This run uses the ASAP7 PDK with modified .lib files. The gates' delay, capacitance and power values were changed, so the results differ from those of the original ASAP7. The other PDK files (.lef, .gds, wire RC) are unchanged.

`src/rtl/mcc_pkg.sv`:
```
// Shared types and encodings for the multi-cycle RISC-V control FSM.
package mcc_pkg;

   typedef enum logic [2:0] {
      S_IDLE    = 3'd0,
      S_FETCH   = 3'd1,
      S_DECODE  = 3'd2,
      S_EXEC    = 3'd3,
      S_MEM     = 3'd4,
      S_WB      = 3'd5,
      S_ILLEGAL = 3'd6
   } state_t;

   localparam logic [6:0] OP_RTYPE = 7'b0110011;
   localparam logic [6:0] OP_LD    = 7'b0000011;
   localparam logic [6:0] OP_SD    = 7'b0100011;
   localparam logic [6:0] OP_BEQ   = 7'b1100011;

   localparam logic [1:0] ALU_ADD   = 2'b00;
   localparam logic [1:0] ALU_SUB   = 2'b01;
   localparam logic [1:0] ALU_FUNCT = 2'b10;

   localparam logic [1:0] SRCB_RS2  = 2'b00;
   localparam logic [1:0] SRCB_FOUR = 2'b01;
   localparam logic [1:0] SRCB_IMM  = 2'b10;

   function automatic logic is_legal(input logic [6:0] op);
      return (op == OP_RTYPE) || (op == OP_LD) || (op == OP_SD) || (op == OP_BEQ);
   endfunction

endpackage

```
`src/rtl/mcc_perf_counters.sv`:
```
// Purpose: active-cycle and retired-instruction counters for the multi-cycle controller.
// Latency: counts visible the cycle after the qualifying edge.
// Backpressure: none; counters wrap modulo 2^32.
module mcc_perf_counters (
   input  logic        clk,
   input  logic        reset_n,
   input  logic        active,
   input  logic        retire,
   output logic [31:0] cycle_count,
   output logic [31:0] instret
);

   always_ff @(posedge clk or negedge reset_n) begin
      if (!reset_n) begin
         cycle_count <= 32'd0;
         instret     <= 32'd0;
      end else begin
         if (active) cycle_count <= cycle_count + 32'd1;
         if (retire) instret     <= instret + 32'd1;
      end
   end

endmodule

```
`src/rtl/multicycle_controller.sv`:
```
// Purpose: multi-cycle control FSM for R-type/ld/sd/beq; MCC_PERF_EN adds perf counters.
// Latency: R 4, ld 5, sd 4, beq 3 cycles, plus one per mem_ready wait cycle.
// Backpressure: mem_req/mem_we held stable in FETCH/MEM until mem_ready.
module multicycle_controller
   import mcc_pkg::*;
(
   input  logic        clk,
   input  logic        reset_n,
   input  logic        run,
   input  logic [6:0]  opcode,
   input  logic        alu_zero,
   input  logic        mem_ready,
   output logic        mem_req,
   output logic        mem_we,
   output logic        mem_sel,
   output logic        ir_write,
   output logic        pc_write,
   output logic        pc_src,
   output logic        alu_src_a,
   output logic [1:0]  alu_src_b,
   output logic [1:0]  alu_op,
   output logic        reg_write,
   output logic        mem_to_reg,
   output logic [2:0]  state,
`ifdef MCC_PERF_EN
   output logic [31:0] cycle_count,
   output logic [31:0] instret,
`endif
   output logic        illegal
);

   state_t cur_state, nxt_state;
   state_t boundary;

   always_ff @(posedge clk or negedge reset_n) begin
      if (!reset_n) cur_state <= S_IDLE;
      else          cur_state <= nxt_state;
   end

   // Instruction boundary: run is only honoured here
   assign boundary = run ? S_FETCH : S_IDLE;

   always_comb begin
      nxt_state  = cur_state;
      mem_req    = 1'b0;
      mem_we     = 1'b0;
      mem_sel    = 1'b0;
      ir_write   = 1'b0;
      pc_write   = 1'b0;
      pc_src     = 1'b0;
      alu_src_a  = 1'b0;
      alu_src_b  = SRCB_RS2;
      alu_op     = ALU_ADD;
      reg_write  = 1'b0;
      mem_to_reg = 1'b0;
      unique case (cur_state)
         S_IDLE: begin
            if (run) nxt_state = S_FETCH;
         end
         S_FETCH: begin
            mem_req   = 1'b1;
            alu_src_b = SRCB_FOUR;
            if (mem_ready) begin
               ir_write  = 1'b1;
               pc_write  = 1'b1;
               nxt_state = S_DECODE;
            end
         end
         S_DECODE: begin
            nxt_state = is_legal(opcode) ? S_EXEC : S_ILLEGAL;
         end
         S_EXEC: begin
            alu_src_a = 1'b1;
            case (opcode)
               OP_RTYPE: begin
                  alu_op    = ALU_FUNCT;
                  nxt_state = S_WB;
               end
               OP_LD, OP_SD: begin
                  alu_src_b = SRCB_IMM;
                  nxt_state = S_MEM;
               end
               OP_BEQ: begin
                  alu_op    = ALU_SUB;
                  pc_src    = 1'b1;
                  pc_write  = alu_zero;
                  nxt_state = boundary;
               end
               default: nxt_state = S_ILLEGAL;
            endcase
         end
         S_MEM: begin
            // ALU keeps computing rs1+imm so the address stays valid while waiting
            mem_req   = 1'b1;
            mem_sel   = 1'b1;
            mem_we    = (opcode == OP_SD);
            alu_src_a = 1'b1;
            alu_src_b = SRCB_IMM;
            if (mem_ready) nxt_state = (opcode == OP_LD) ? S_WB : boundary;
         end
         S_WB: begin
            reg_write  = 1'b1;
            mem_to_reg = (opcode == OP_LD);
            nxt_state  = boundary;
         end
         S_ILLEGAL: nxt_state = S_ILLEGAL;
         default:   nxt_state = S_IDLE;
      endcase
   end

   assign state   = cur_state;
   // ILLEGAL is only left through reset, so the state itself is the sticky flag
   assign illegal = (cur_state == S_ILLEGAL);

`ifdef MCC_PERF_EN
   logic active, retire;

   assign active = (cur_state != S_IDLE) && (cur_state != S_ILLEGAL);
   assign retire = (cur_state == S_WB)
                || (cur_state == S_EXEC && opcode == OP_BEQ)
                || (cur_state == S_MEM  && opcode == OP_SD && mem_ready);

   mcc_perf_counters u_perf (
      .clk         (clk),
      .reset_n     (reset_n),
      .active      (active),
      .retire      (retire),
      .cycle_count (cycle_count),
      .instret     (instret)
   );
`endif

endmodule
```
`config.mk`:
```
export PLATFORM = asap7
export DESIGN_NAME = multicycle_controller
export DESIGN_NICKNAME = d
export VERILOG_FILES = /design/src/rtl/mcc_pkg.sv /design/src/rtl/mcc_perf_counters.sv /design/src/rtl/multicycle_controller.sv
export SDC_FILE = /design/constraint.sdc
export NUM_CORES = 1
export LEC_CHECK = 0
export ABC_AREA = 1
export BC_NLDM_LIB_FILES = /design/modified/asap7sc7p5t_AO_RVT_FF_nldm_211120.lib /design/modified/asap7sc7p5t_INVBUF_RVT_FF_nldm_220122.lib /design/modified/asap7sc7p5t_OA_RVT_FF_nldm_211120.lib /design/modified/asap7sc7p5t_SIMPLE_RVT_FF_nldm_211120.lib /design/modified/asap7sc7p5t_SEQ_RVT_FF_nldm_220123.lib
export BUFFER_PORTS_ARGS = -buffer_cell BUFx2_ASAP7_75t_R
export CORE_MARGIN = 1
export CORE_UTILIZATION = 25
export CORNER = BC
export CTS_CLUSTER_SIZE = 10
export DETAILED_ROUTE_END_ITERATION = 16
export PLACE_DENSITY_LB_ADDON = 0.25
export RECOVER_POWER = 25
export SLEW_MARGIN = 10
export SYNTH_ARGS = -nofsm -noshare
export SYNTH_HDL_FRONTEND = slang
export SYNTH_SLANG_ARGS = --single-unit
```
`constraint.sdc`:
```
# times in ps, capacitances in fF
create_clock -name clk -period 180 [get_ports clk]
set_input_delay 36 -clock clk [delete_from_list [all_inputs] [get_ports clk]]
set_output_delay 36 -clock clk [all_outputs]
set_load 0.5 [all_outputs]
```
`asap7_excerpts/config.mk`:
```
# From asap7/config.mk (excerpt)
# A value set with ?= is a default, which the design's own settings replace.
export DONT_USE_CELLS          = *x1p*_ASAP7* *xp*_ASAP7*
export DONT_USE_CELLS          += SDF* ICG*
export IO_PLACER_H             ?= M4
export IO_PLACER_V             ?= M5
export MIN_ROUTING_LAYER       ?= M2
export MIN_CLK_ROUTING_LAYER   ?= M4
export MAX_ROUTING_LAYER       ?= M7
```
`asap7_excerpts/tech.lef`:
```
# From asap7/lef/asap7_tech_1x_201209.lef (excerpt)
LAYER M2
  TYPE ROUTING ;
  DIRECTION HORIZONTAL ;
  WIDTH 0.018 ;
  PITCH 0.045 0.036 ;
END M2
LAYER M3
  TYPE ROUTING ;
  DIRECTION VERTICAL ;
  PITCH 0.036 ;
  WIDTH 0.018 ;
END M3
LAYER M4
  TYPE ROUTING ;
  DIRECTION HORIZONTAL ;
  PITCH 0.048 ;
  WIDTH 0.024 ;
END M4
LAYER M5
  TYPE ROUTING ;
  DIRECTION VERTICAL ;
  PITCH 0.048 ;
  WIDTH 0.024 ;
END M5
LAYER M6
  TYPE ROUTING ;
  DIRECTION HORIZONTAL ;
  PITCH 0.064 ;
  WIDTH 0.032 ;
END M6
LAYER M7
  TYPE ROUTING ;
  DIRECTION VERTICAL ;
  PITCH 0.064 ;
  WIDTH 0.032 ;
  TYPE ROUTING ;
  DIRECTION VERTICAL ;
END M7
# From asap7/lef/asap7sc7p5t_28_R_1x_220121a.lef (excerpt)
SITE asap7sc7p5t
  CLASS CORE ;
  SIZE 0.054 BY 0.270 ;
END asap7sc7p5t
```
`asap7_excerpts/setRC.tcl`:
```
# From asap7/setRC.tcl (excerpt)
# kohm/um and fF/um, for estimates until the routed wires are extracted.
set_layer_rc -layer M2 -resistance 4.62311E-02 -capacitance 1.84542E-01
set_layer_rc -layer M3 -resistance 3.63251E-02 -capacitance 1.53955E-01
set_layer_rc -layer M4 -resistance 2.03083E-02 -capacitance 1.89434E-01
set_layer_rc -layer M5 -resistance 1.93005E-02 -capacitance 1.71593E-01
set_layer_rc -layer M6 -resistance 1.18619E-02 -capacitance 1.76146E-01
set_layer_rc -layer M7 -resistance 1.25311E-02 -capacitance 1.47030E-01
set_wire_rc -signal -resistance 3.23151E-02 -capacitance 1.73323E-01
set_wire_rc -clock -resistance 5.13971E-02 -capacitance 1.44549E-01
```
`asap7_excerpts/modified/cells.lib`:
```
/* Modified .lib (not the original ASAP7 values) */
/* An excerpt, not the whole library; the values are the modified ones that the flow read. Cells:
   for some kinds of gate, the type with the most total area after synthesis of the first run. It
   also covers part of the worst setup path after layout of the first run. Delay tables are given
   for some arcs of that path, cut to the rows and columns near its slews and loads. Further tables
   are examples, with their first few index points only. Units and nominal conditions, the same in
   each file, are given once. Other cells, attributes and tables are omitted. */
/* /design/modified/asap7sc7p5t_AO_RVT_FF_nldm_211120.lib (modified) */
library (asap7sc7p5t_AO_RVT_FF_nldm_211120) {
  delay_model : table_lookup;
  capacitive_load_unit (1,ff);
  leakage_power_unit : "1pW";
  time_unit : "1ps";
  voltage_unit : "1V";
  input_threshold_pct_fall : 50;
  input_threshold_pct_rise : 50;
  nom_voltage : 0.77;
  output_threshold_pct_fall : 50;
  output_threshold_pct_rise : 50;
  slew_lower_threshold_pct_fall : 10;
  slew_lower_threshold_pct_rise : 10;
  slew_upper_threshold_pct_fall : 90;
  slew_upper_threshold_pct_rise : 90;
  lu_table_template (delay_template_7x7_x1) {
    variable_1 : input_net_transition;
    variable_2 : total_output_net_capacitance;
  }
  power_lut_template (power_template_7x7_x1) {
    variable_1 : input_transition_time;
    variable_2 : total_output_net_capacitance;
  }
  cell (AO21x1_ASAP7_75t_R) {
    area : 0.08748;
    pin (Y) {
      direction : output;
      function : "(A1 * A2) + (B)";
      timing () {
        related_pin : "A1";
        timing_sense : positive_unate;
        timing_type : combinational;
        cell_rise (delay_template_7x7_x1) {
          index_1 ("5, 10, 20");
          index_2 ("0.72, 1.44, 2.88");
          values ( \
            "7.99858, 9.47414, 12.1171", \
            "8.5681, 10.0461, 12.6855", \
            "9.51106, 11.0161, 13.6836" \
          );
        }
      }
    }
    pin (A1) {
      direction : input;
      capacitance : 0.644808;
    }
    pin (A2) {
      direction : input;
      capacitance : 0.65954;
    }
    pin (B) {
      direction : input;
      capacitance : 0.659842;
    }
  }
  cell (AOI21x1_ASAP7_75t_R) {
    area : 0.11664;
    leakage_power () {
      value : 66.2499;
    }
    pin (Y) {
      direction : output;
      function : "(!A1 * !B) + (!A2 * !B)";
      internal_power () {
        related_pin : "B";
        when : "(!A1 * !A2)";
        rise_power (power_template_7x7_x1) {
          index_1 ("5, 10, 20");
          index_2 ("0.36, 0.72, 1.44");
          values ( \
            "0.350784, 0.355949, 0.361316", \
            "0.344881, 0.347746, 0.3528", \
            "0.349465, 0.35049, 0.352329" \
          );
        }
      }
    }
    pin (A1) {
      direction : input;
      capacitance : 1.28938;
    }
    pin (A2) {
      direction : input;
      capacitance : 1.13336;
    }
    pin (B) {
      direction : input;
      capacitance : 1.29128;
    }
  }
}
/* /design/modified/asap7sc7p5t_INVBUF_RVT_FF_nldm_220122.lib (modified) */
library (asap7sc7p5t_INVBUF_RVT_FF_nldm_211120) {
  lu_table_template (delay_template_7x7_x1) {
    variable_1 : input_net_transition;
    variable_2 : total_output_net_capacitance;
  }
  cell (BUFx2_ASAP7_75t_R) {
    area : 0.0729;
    pin (Y) {
      direction : output;
      function : "A";
      timing () {
        related_pin : "A";
        timing_sense : positive_unate;
        timing_type : combinational;
        cell_rise (delay_template_7x7_x1) {
          index_1 ("5, 10");
          index_2 ("1.44, 2.88");
          values ( \
            "7.6998, 9.08748", \
            "8.625, 10.0091" \
          );
        }
      }
    }
    pin (A) {
      direction : input;
      capacitance : 0.478945;
    }
  }
  cell (BUFx6f_ASAP7_75t_R) {
    area : 0.1458;
    leakage_power () {
      value : 156.558;
    }
    pin (Y) {
      direction : output;
      function : "A";
    }
    pin (A) {
      direction : input;
      capacitance : 1.10652;
    }
  }
  cell (INVx1_ASAP7_75t_R) {
    area : 0.04374;
    leakage_power () {
      value : 18.9174;
    }
    pin (Y) {
      direction : output;
      function : "!A";
      timing () {
        related_pin : "A";
        timing_sense : negative_unate;
        timing_type : combinational;
        cell_rise (delay_template_7x7_x1) {
          index_1 ("5, 10, 20");
          index_2 ("1.44, 2.88, 5.76");
          values ( \
            "5.2581, 8.09456, 13.6891", \
            "6.49158, 9.31527, 14.939", \
            "8.5504, 11.895, 17.5216" \
          );
        }
      }
    }
    pin (A) {
      direction : input;
      capacitance : 0.752088;
    }
  }
}
/* /design/modified/asap7sc7p5t_OA_RVT_FF_nldm_211120.lib (modified) */
library (asap7sc7p5t_OA_RVT_FF_nldm_211120) {
  lu_table_template (delay_template_7x7_x1) {
    variable_1 : input_net_transition;
    variable_2 : total_output_net_capacitance;
  }
  cell (OAI21x1_ASAP7_75t_R) {
    area : 0.11664;
    leakage_power () {
      value : 46.703;
    }
    pin (Y) {
      direction : output;
      function : "(!A1 * !A2) + (!B)";
      timing () {
        related_pin : "A1";
        timing_sense : negative_unate;
        timing_type : combinational;
        cell_rise (delay_template_7x7_x1) {
          index_1 ("5, 10");
          index_2 ("0.72, 1.44, 2.88");
          values ( \
            "4.87942, 6.10563, 8.47808", \
            "5.84289, 7.04986, 9.42957" \
          );
        }
      }
    }
    pin (A1) {
      direction : input;
      capacitance : 1.16486;
    }
    pin (A2) {
      direction : input;
      capacitance : 1.01418;
    }
    pin (B) {
      direction : input;
      capacitance : 1.29616;
    }
  }
}
/* /design/modified/asap7sc7p5t_SIMPLE_RVT_FF_nldm_211120.lib (modified) */
library (asap7sc7p5t_SIMPLE_RVT_FF_nldm_250407) {
  lu_table_template (delay_template_7x7) {
    variable_1 : input_net_transition;
    variable_2 : total_output_net_capacitance;
  }
  power_lut_template (power_template_7x7) {
    variable_1 : input_transition_time;
    variable_2 : total_output_net_capacitance;
  }
  cell (AND3x1_ASAP7_75t_R) {
    area : 0.08748;
    cell_leakage_power : 45.7824;
    leakage_power () {
      value : 45.7824;
    }
    pin (Y) {
      direction : output;
      function : "(A * B * C)";
      timing () {
        related_pin : "A";
        timing_sense : positive_unate;
        timing_type : combinational;
        cell_rise (delay_template_7x7) {
          index_1 ("10, 20");
          index_2 ("0.72, 1.44, 2.88");
          values ( \
            "9.34886, 10.7483, 13.1475", \
            "10.7172, 12.1239, 14.5307" \
          );
        }
      }
      internal_power () {
        related_pin : "C";
        rise_power (power_template_7x7) {
          index_1 ("5, 10");
          index_2 ("0.72, 1.44");
          values ( \
            "0.391095, 0.401716", \
            "0.379563, 0.390069" \
          );
        }
      }
    }
    pin (A) {
      direction : input;
      capacitance : 0.607589;
    }
    pin (B) {
      direction : input;
      capacitance : 0.569576;
    }
    pin (C) {
      direction : input;
      capacitance : 0.600238;
    }
  }
  cell (NAND2x2_ASAP7_75t_R) {
    area : 0.1458;
    cell_leakage_power : 143.126;
    leakage_power () {
      value : 143.126;
    }
    pin (Y) {
      direction : output;
      function : "(!A) + (!B)";
      timing () {
        related_pin : "A";
        timing_sense : negative_unate;
        timing_type : combinational;
        cell_rise (delay_template_7x7) {
          index_1 ("5, 10, 20");
          index_2 ("1.44, 2.88");
          values ( \
            "7.08605, 8.94228", \
            "8.60073, 10.4682", \
            "11.2472, 13.4825" \
          );
        }
      }
    }
    pin (A) {
      direction : input;
      capacitance : 1.86819;
    }
    pin (B) {
      direction : input;
      capacitance : 1.97737;
    }
  }
  cell (NOR2x1_ASAP7_75t_R) {
    area : 0.08748;
    cell_leakage_power : 44.4967;
    leakage_power () {
      value : 44.4967;
    }
    pin (Y) {
      direction : output;
      function : "(!A * !B)";
      timing () {
        related_pin : "A";
        timing_sense : negative_unate;
        timing_type : combinational;
        cell_rise (delay_template_7x7) {
          index_1 ("5, 10, 20");
          index_2 ("0.72, 1.44, 2.88");
          values ( \
            "6.52121, 8.33682, 11.8879", \
            "7.69256, 9.56612, 13.135", \
            "9.20163, 11.4354, 15.401" \
          );
        }
      }
    }
    pin (A) {
      direction : input;
      capacitance : 0.904235;
    }
    pin (B) {
      direction : input;
      capacitance : 0.916478;
    }
  }
  cell (OR3x1_ASAP7_75t_R) {
    area : 0.08748;
    pin (Y) {
      direction : output;
      function : "(A) + (B) + (C)";
      timing () {
        related_pin : "A";
        timing_sense : positive_unate;
        timing_type : combinational;
        cell_fall (delay_template_7x7) {
          index_1 ("10, 20, 40");
          index_2 ("0.72, 1.44, 2.88, 5.76");
          values ( \
            "10.7691, 12.1998, 14.5852, 18.7238", \
            "12.3642, 13.7938, 16.1792, 20.3195", \
            "14.8586, 16.3366, 18.7835, 23.0077" \
          );
        }
      }
    }
    pin (A) {
      direction : input;
      capacitance : 0.712528;
    }
    pin (B) {
      direction : input;
      capacitance : 0.668374;
    }
    pin (C) {
      direction : input;
      capacitance : 0.704432;
    }
  }
  cell (OR4x1_ASAP7_75t_R) {
    area : 0.10206;
    cell_leakage_power : 44.3886;
    leakage_power () {
      value : 44.3886;
    }
    pin (Y) {
      direction : output;
      function : "(A) + (B) + (C) + (D)";
    }
    pin (A) {
      direction : input;
      capacitance : 0.716054;
    }
    pin (B) {
      direction : input;
      capacitance : 0.668873;
    }
    pin (C) {
      direction : input;
      capacitance : 0.667444;
    }
    pin (D) {
      direction : input;
      capacitance : 0.687183;
    }
  }
  cell (TIEHIx1_ASAP7_75t_R) {
    area : 0.04374;
    cell_leakage_power : 0.639986;
    leakage_power () {
      value : 0.639986;
    }
    pin (H) {
      direction : output;
      function : "1";
    }
  }
}
/* /design/modified/asap7sc7p5t_SEQ_RVT_FF_nldm_220123.lib (modified) */
library (asap7sc7p5t_SEQ_RVT_FF_nldm_220123) {
  lu_table_template (delay_template_7x7) {
    variable_1 : input_net_transition;
    variable_2 : total_output_net_capacitance;
  }
  power_lut_template (passive_power_template_7x1) {
    variable_1 : input_transition_time;
  }
  cell (DFFASRHQNx1_ASAP7_75t_R) {
    area : 0.37908;
    leakage_power () {
      value : 167.79;
    }
    pin (QN) {
      direction : output;
      function : "IQN";
      timing () {
        related_pin : "CLK";
        timing_sense : non_unate;
        timing_type : rising_edge;
        cell_rise (delay_template_7x7) {
          index_1 ("5, 10");
          index_2 ("1.44, 2.88");
          values ( \
            "22.6664, 25.931", \
            "23.5206, 26.7867" \
          );
        }
      }
    }
    pin (CLK) {
      direction : input;
      capacitance : 0.452837;
      internal_power () {
        when : "(!D * !RESETN * !SETN * !QN)";
        rise_power (passive_power_template_7x1) {
          index_1 ("5, 10, 20");
          values ( \
            "0.34788, 0.342846, 0.337971" \
          );
        }
      }
    }
    pin (D) {
      direction : input;
      capacitance : 0.561086;
    }
    pin (RESETN) {
      direction : input;
      capacitance : 0.722618;
    }
    pin (SETN) {
      direction : input;
      capacitance : 1.04801;
    }
    ff (IQN,IQNN) {
      clear : "!SETN";
      clocked_on : "CLK";
      next_state : "!D";
      preset : "!RESETN";
    }
  }
}
```
# results with the modified .lib
# The excerpt's cells in the synthesized netlist of the first run
[synth_cell_usage] cell_type="DFFASRHQNx1" n=3 total_area_um2=1.137
[synth_cell_usage] cell_type="AND3x1" n=12 total_area_um2=1.050
[synth_cell_usage] cell_type="AOI21x1" n=5 total_area_um2=0.583
[synth_cell_usage] cell_type="OAI21x1" n=4 total_area_um2=0.467
[synth_cell_usage] cell_type="INVx1" n=9 total_area_um2=0.394
[synth_cell_usage] cell_type="AO21x1" n=4 total_area_um2=0.350
[synth_cell_usage] cell_type="BUFx6f" n=2 total_area_um2=0.292
[synth_cell_usage] cell_type="NAND2x2" n=2 total_area_um2=0.292
[synth_cell_usage] cell_type="BUFx2" n=3 total_area_um2=0.219
[synth_cell_usage] cell_type="OR4x1" n=2 total_area_um2=0.204
[synth_cell_usage] cell_type="OR3x1" n=2 total_area_um2=0.175
[synth_cell_usage] cell_type="NOR2x1" n=1 total_area_um2=0.087
[synth_cell_usage] cell_type="TIEHIx1" n=1 total_area_um2=0.044
[synth_cell_usage] cell_type="types not in the excerpt (8)" n=18 total_area_um2=1.793
[synth_cell_usage] cell_type="all cells" n=68 total_area_um2=7.086

# Cell delays on the worst setup path of the routed design of the first run
# Extracted parasitics: loads include the wires, and delays are computed at the effective capacitance, not at the whole load.
[layout_launch] path_type="register to output" launch_clk_at_ps=14.2
[layout_arcs] cell_type="DFFASRHQNx1" pins="CLK -> QN" edges="rise -> rise" wire_delay_in_ps=0.0 input_transition_ps=4.1 load_fF=2.81 cell_delay_ps=25.5 out_arrival_ps=39.7
[layout_arcs] cell_type="INVx1" pins="A -> Y" edges="rise -> fall" wire_delay_in_ps=0.2 input_transition_ps=15.3 load_fF=6.43 cell_delay_ps=15.3 out_arrival_ps=55.3
[layout_arcs] cell_type="OR3x1" pins="A -> Y" edges="fall -> fall" wire_delay_in_ps=0.8 input_transition_ps=26.7 load_fF=2.17 cell_delay_ps=15.8 out_arrival_ps=71.8
[layout_arcs] cell_type="INVx1" pins="A -> Y" edges="fall -> rise" wire_delay_in_ps=0.2 input_transition_ps=9.2 load_fF=3.71 cell_delay_ps=10.6 out_arrival_ps=82.7
[layout_arcs] cell_type="AND3x1" pins="A -> Y" edges="rise -> rise" wire_delay_in_ps=0.1 input_transition_ps=18.4 load_fF=1.90 cell_delay_ps=12.6 out_arrival_ps=95.4
[layout_arcs] cell_type="AO21x1" pins="A1 -> Y" edges="rise -> rise" wire_delay_in_ps=0.2 input_transition_ps=8.8 load_fF=0.50 cell_delay_ps=8.0 out_arrival_ps=103.5
[layout_arcs] cell_type="BUFx2" pins="A -> Y" edges="rise -> rise" wire_delay_in_ps=0.0 input_transition_ps=4.1 load_fF=0.66 cell_delay_ps=6.8 out_arrival_ps=110.3
[layout_capture] t_arrival_ps=110.4 t_required_ps=144.0 setup_slack_ps=33.6

# results with the modified .lib
==> metrics.txt, run 1 <==
asr flop ratio synth 100%; Buf+Inv Stages, Crit Path 3; CP arrival 110 ps; vias per cell 5.17; # setup viols final 0; post-CTS setup buffer count 0; count leader, synth AND3x1; Total Wirelength 166 um; global route overflow 0; synthesized area 7.09 um2; FP Rows 19; CP Class reg2out; IO Count 29; Netlist cell types 21; Starting Density 26.1%; clk_skew 0.397 ps; final routed DRC violation total 0; WL per Instance 1.23 um; RSZ-0062 raised after global routing false; register area 1.14 um2; Tot GR Track Use 3.88%; Critical Path RT 144 ps; Crit path depth 6; Tot Pwr 341 uW; first-pass GRT wire length 272 um; M4 WL post-DR 17 um; CP most frequent cell INVx1; max FFs per register 3; Worst path slowest cell DFFASRHQNx1; sequential area share after synthesis 16.0%; hold_buf cts 0; Avg Synthesized Cell Area 0.104 um2; Commonest cells post-synth AND3x1, INVx1, AND2x2, AOI21x1; largest net degree at the start of global routing 9; Slew Viols, Final 0; M2 WL 53 um; core area 27.1 um2; Critical Path End Type output pin; Gate Count Post-Synth 68; Worst-Margin Slew 31.4 ps; CTS max path bufs 2; clock root buffer BUFx2; Inserted Clock Buffers 3; DP HPWL 148 um; crit-path max cell delay 26 ps; synth warn 1; gpl congestion 0.457; Peak VDD IR 9.52 mV; fillers 147; Clk pin slew, worst setup/hold paths 4 ps; DIE AREA 53.6 um2; Post-CTS Resized 0; Yosys top cell area share 16.0%; Reg2Reg Setup Slack 72 ps; top post-synthesis cells by area DFFASRHQNx1, AND3x1, AND2x2; share of cells above drive strength 1 44.3%; Max-cap violations 0; PwrDens 34000 nW/um2; vias in the first global route 691; CTS tree done; Tmin final 146 ps; chip width 7.32 um; multi-input logic area 4.78 um2; R2R cell count 6; TritonRoute pass-1 iters 2; CP Launch Type flip-flop; Pleak 0.00391 uW; reg2reg end state[0]$_DFFE_PN0P_; outcome completed; normalized max-slew margin 90.2%; Routed Antenna Nets 0; IO buf count 28; Final Hold Fails 0; Fin Setup TNS 0 ps; dominant synthesized flop cell DFFASRHQNx1; chip height 7.32 um; critical path cell sequence INVx1 -> OR3x1 -> INVx1 -> AND3x1 -> AO21x1 -> BUFx2; final worst-path cycle share 81.3%; clock tree sinks 3; final hold slack 18.9 ps; family with the most delay on the worst path buffers and inverters; ant diodes 0; worst hold path class in2async; RR Startpoint state[2]$_DFFE_PN0P_; DR iter-0 viols 10; vias 698; nets@finish 110; Clk Latency, worst-skew pair 14 ps; CP Max Fanout 8; #FFs+latches synth 3; fmax 6.83 GHz; Synth area leader DFFASRHQNx1; M3 Wirelength 82 um; synthesis-to-layout area growth 41.6%; CTS HTree Levels 1
-- through the flow --
stage               instance area, um2  util, %  instances  worst slack [ps]
global route                      10.0     36.9        135              29.5
floorplan                         7.17        -         70              65.8
CTS                               10.1     37.2        135              39.2
global placement                  9.81     36.1        131              51.2
finish                            10.0     36.9        135              33.6
detailed placement                9.81     36.1        131              50.0
-- how the worst max path moves through the flow --
stage                    end                  from  slack [ps]
global route        pc_write  state[2]$_DFFE_PN0P_          30
detailed placement  pc_write             opcode[4]          50
finish              pc_write  state[2]$_DFFE_PN0P_          34
CTS                 pc_write  state[2]$_DFFE_PN0P_          39
global placement    pc_write             opcode[4]          51
floorplan           pc_write  state[2]$_DFFE_PN0P_          66
-- layer usage --
layer | vias up | global-route usage [%] | share of wire (%)
M1 | 284 | - | -
M2 | 342 | 7.48 | 32
M3 | 52 | 8.57 | 49
M4 | 20 | 1.05 | 10
M5 | 0 | 1.73 | 7.2
M6 | 0 | 0 | 0
M7 | - | 0 | 0
-- logic make-up after synthesis --
| logic type | count (synthesis) | synth area share [%] |
|---|---|---|
| other | 1 | 0.617 |
| DFF | 3 | 16.0 |
| AOI/OAI and AO/OA | 16 | 26.1 |
| and+or+nand+nor | 31 | 41.4 |
| buffers and inverters | 17 | 15.8 |
-- cell type report --
| class | instances | share of cell area [%] |
|---|---|---|
| inverter | 12 | 5.38 |
| timing repair buffer | 28 | 20.3 |
| tie | 3 | 1.31 |
| tap | 38 | 11.0 |
| multi-input combinational | 47 | 47.7 |
| clock buffer | 4 | 2.91 |
| sequential | 3 | 11.3 |
-- where the power goes --
group | switching [uW] | leakage (uW) | internal (uW)
clock network | 12.2 | 0.000104 | 28.0
logic | 119 | 0.00351 | 115
registers | 21.9 | 0.000300 | 45.7
-- layout by cell type (no fill, tap or decap) --
| cell type | instances |
|---|---|
| AO21x1 | 4 |
| NAND2x1 | 2 |
| TIEHIx1 | 3 |
| OR4x1 | 2 |
| AND3x1 | 12 |
| INVx2 | 1 |
| AND5x1 | 2 |
| AO21x2 | 1 |
| AOI211x1 | 2 |
| OAI21x1 | 4 |
| OR3x1 | 2 |
| NAND2x2 | 2 |
| INVx1 | 11 |
| AND2x2 | 7 |
| AOI21x1 | 5 |
| AND4x1 | 1 |
| DFFASRHQNx1 | 3 |
| NOR2x1 | 1 |
| BUFx2 | 32 |
Power figures use the tool's default switching activity.
==> run 2, diff against run 1 <==
Clock period 180 ps to 140 ps, I/O delays scaled along.
# results with the modified .lib
==> metrics.txt, run 2 (synthesized netlist as in run 1, its figures left out) <==
vias in the first global route 701 (was 691); Max-cap violations 0 (unchanged); post-CTS setup buffer count 0 (unchanged); Critical Path RT 112 ps (was 144 ps); clock share of power 11.2% (was 11.8%); FP Rows 19 (unchanged); IO buf count 28 (unchanged); Post-CTS Resized 0 (unchanged); worst hold path class in2async (unchanged); critical path cell sequence INVx5 -> OR3x1 -> INVx1 -> AND3x1 -> AO21x1 -> BUFx2 (was INVx1 -> OR3x1 -> INVx1 -> AND3x1 -> AO21x1 -> BUFx2); combinational power share 70.4% (was 68.4%); commonest non-fill, non-tap cell in the layout BUFx2 (unchanged); outcome completed (unchanged); CTS tree done (unchanged); crit-path max cell delay 30 ps (was 26 ps); chip width 7.32 um (unchanged); clock root buffer BUFx2 (unchanged); # setup viols final 0 (unchanged); vias per cell 5.04 (was 5.17); PwrDens 44500 nW/um2 (was 34000 nW/um2); core area 27.1 um2 (unchanged); Slew Viols, Final 0 (unchanged); final routed DRC violation total 0 (unchanged); nets@finish 111 (was 110); Fin Setup TNS 0 ps (unchanged); normalized max-slew margin 92.1% (was 90.2%); Clk pin slew, worst setup/hold paths 4 ps (about the same); Pint 250 uW (was 188 uW); family with the most delay on the worst path flip-flops (was buffers and inverters); Reg power frac 18.5% (was 19.8%); sw power 203 uW (was 153 uW); largest net degree at the start of global routing 9 (unchanged); CTS max path bufs 2 (unchanged); WL per Instance 1.27 um (was 1.23 um); IO Count 29 (unchanged); first-pass GRT wire length 281 um (was 272 um); fmax 7.61 GHz; Worst-Margin Slew 25.4 ps (was 31.4 ps); CP Launch Type flip-flop (unchanged); Buf+Inv Stages, Crit Path 3 (unchanged); Starting Density 26.1% (unchanged); Clk Latency, worst-skew pair 14 ps (about the same); Routed Antenna Nets 0 (unchanged); DR iter-0 viols 18 (was 10); Total Wirelength 173 um (was 166 um); CP Max Fanout 8 (unchanged); most frequent cells in the layout BUFx2, AND3x1, INVx1 (unchanged); share of cells above drive strength 1 46.9% (was 44.3%); CTS HTree Levels 1 (unchanged); Tot Pwr 453 uW (was 341 uW); clk_skew 0.405 ps (was 0.397 ps); CP arrival 103 ps (was 110 ps); Reg2Reg Setup Slack 38 ps (was 72 ps); sw frac 44.9% (was 44.8%); hold_buf cts 0 (unchanged); final worst-path cycle share 93.9%; clock tree sinks 3 (unchanged); synthesis-to-layout area growth 43.6% (was 41.6%); Pleak 0.00398 uW (was 0.00391 uW); Tot GR Track Use 4.16% (was 3.88%); CP Class reg2out (unchanged); RSZ-0062 raised after global routing false (unchanged); max FFs per register 3 (unchanged); DIE AREA 53.6 um2 (unchanged); gpl congestion 0.457 (unchanged); ant diodes 0 (unchanged); vias 685 (was 698); TritonRoute pass-1 iters 2 (unchanged); Tmin final 131 ps; global route overflow 0 (unchanged); RR Startpoint state[2]$_DFFE_PN0P_ (unchanged); CP startpoint state[2]$_DFFE_PN0P_ (unchanged); Inserted Clock Buffers 3 (unchanged); Peak VDD IR 13.2 mV (was 9.52 mV); Critical Path End Type output pin (unchanged); Worst path slowest cell DFFASRHQNx1 (unchanged); chip height 7.32 um (unchanged); Final Hold Fails 0 (unchanged); DP HPWL 158 um (was 148 um)
## run 2: cell types whose count changed in the layout (fill, tap and decap cells not counted)
cell   previous run  this run
INVx5             0         1
INVx2             1         2
BUFx2            32        33
INVx1            11         9
## run 2: worst reg2reg max path, stage delays in order, from the launching register on
cell and delay (ps):
DFFASRHQNx1 31, INVx5 8, AND3x1 19, AO21x2 12, NAND2x2 7, AO21x1 12
OAI21x1 3
## run 2: area by class of cell
type                    count  area (um2)
flip-flops and latches      3        1.14
well taps                  38        1.11
tie cells                   3       0.131
clock buffers               4       0.292
multi-input cells          47        4.78
fillers                   155        17.0
repair buffers             29        2.11
inverters                  12       0.612
## run 2: metrics by stage
step                hold slack [ps]  instances  util (%)  worst slack [ps]  instance area [um2]
global route                   10.7        136      37.5              4.51                 10.2
floorplan                      18.5         70         -              33.8                 7.17
global placement               25.5        132      36.5              24.4                 9.90
finish                         11.0        136      37.5              8.51                 10.2
detailed placement             25.5        132      36.5              23.4                 9.90
CTS                            10.9        136      37.5              8.48                 10.2
## run 2: layer usage
metal  vias up  track usage (%)  routed length [um]
M7           -                0                   0
M3          39             9.25                  88
M4          20             1.45                  17
M1         286                -                   -
M2         340             7.62                  53
M5           0             1.89                  13
M6           0                0                   0
## run 2: final timing paths
check | endpoint | cells past startpoint
max in group asynchronous | state[1]$_DFFE_PN0P_ | 1
setup reg to reg | state[0]$_DFFE_PN0P_ | 6
setup / recovery | pc_write | 6
min in group clk | state[2]$_DFFE_PN0P_ | 4
hold / removal | state[2]$_DFFE_PN0P_ | 1
hold reg to reg | state[1]$_DFFE_PN0P_ | 3
## run 2: power by group through the flow
stage / Combinational, uW / Clock (uW) / Sequential (uW)
2_1_floorplan: 278 / 0 / 71.0
3_3_place_gp: 324 / 0 / 84.1
3_5_place_dp: 325 / 0 / 84.1
4_1_cts: 326 / 51.2 / 83.8
5_1_grt: 339 / 53.9 / 85.6
6_report: 319 / 50.5 / 83.6
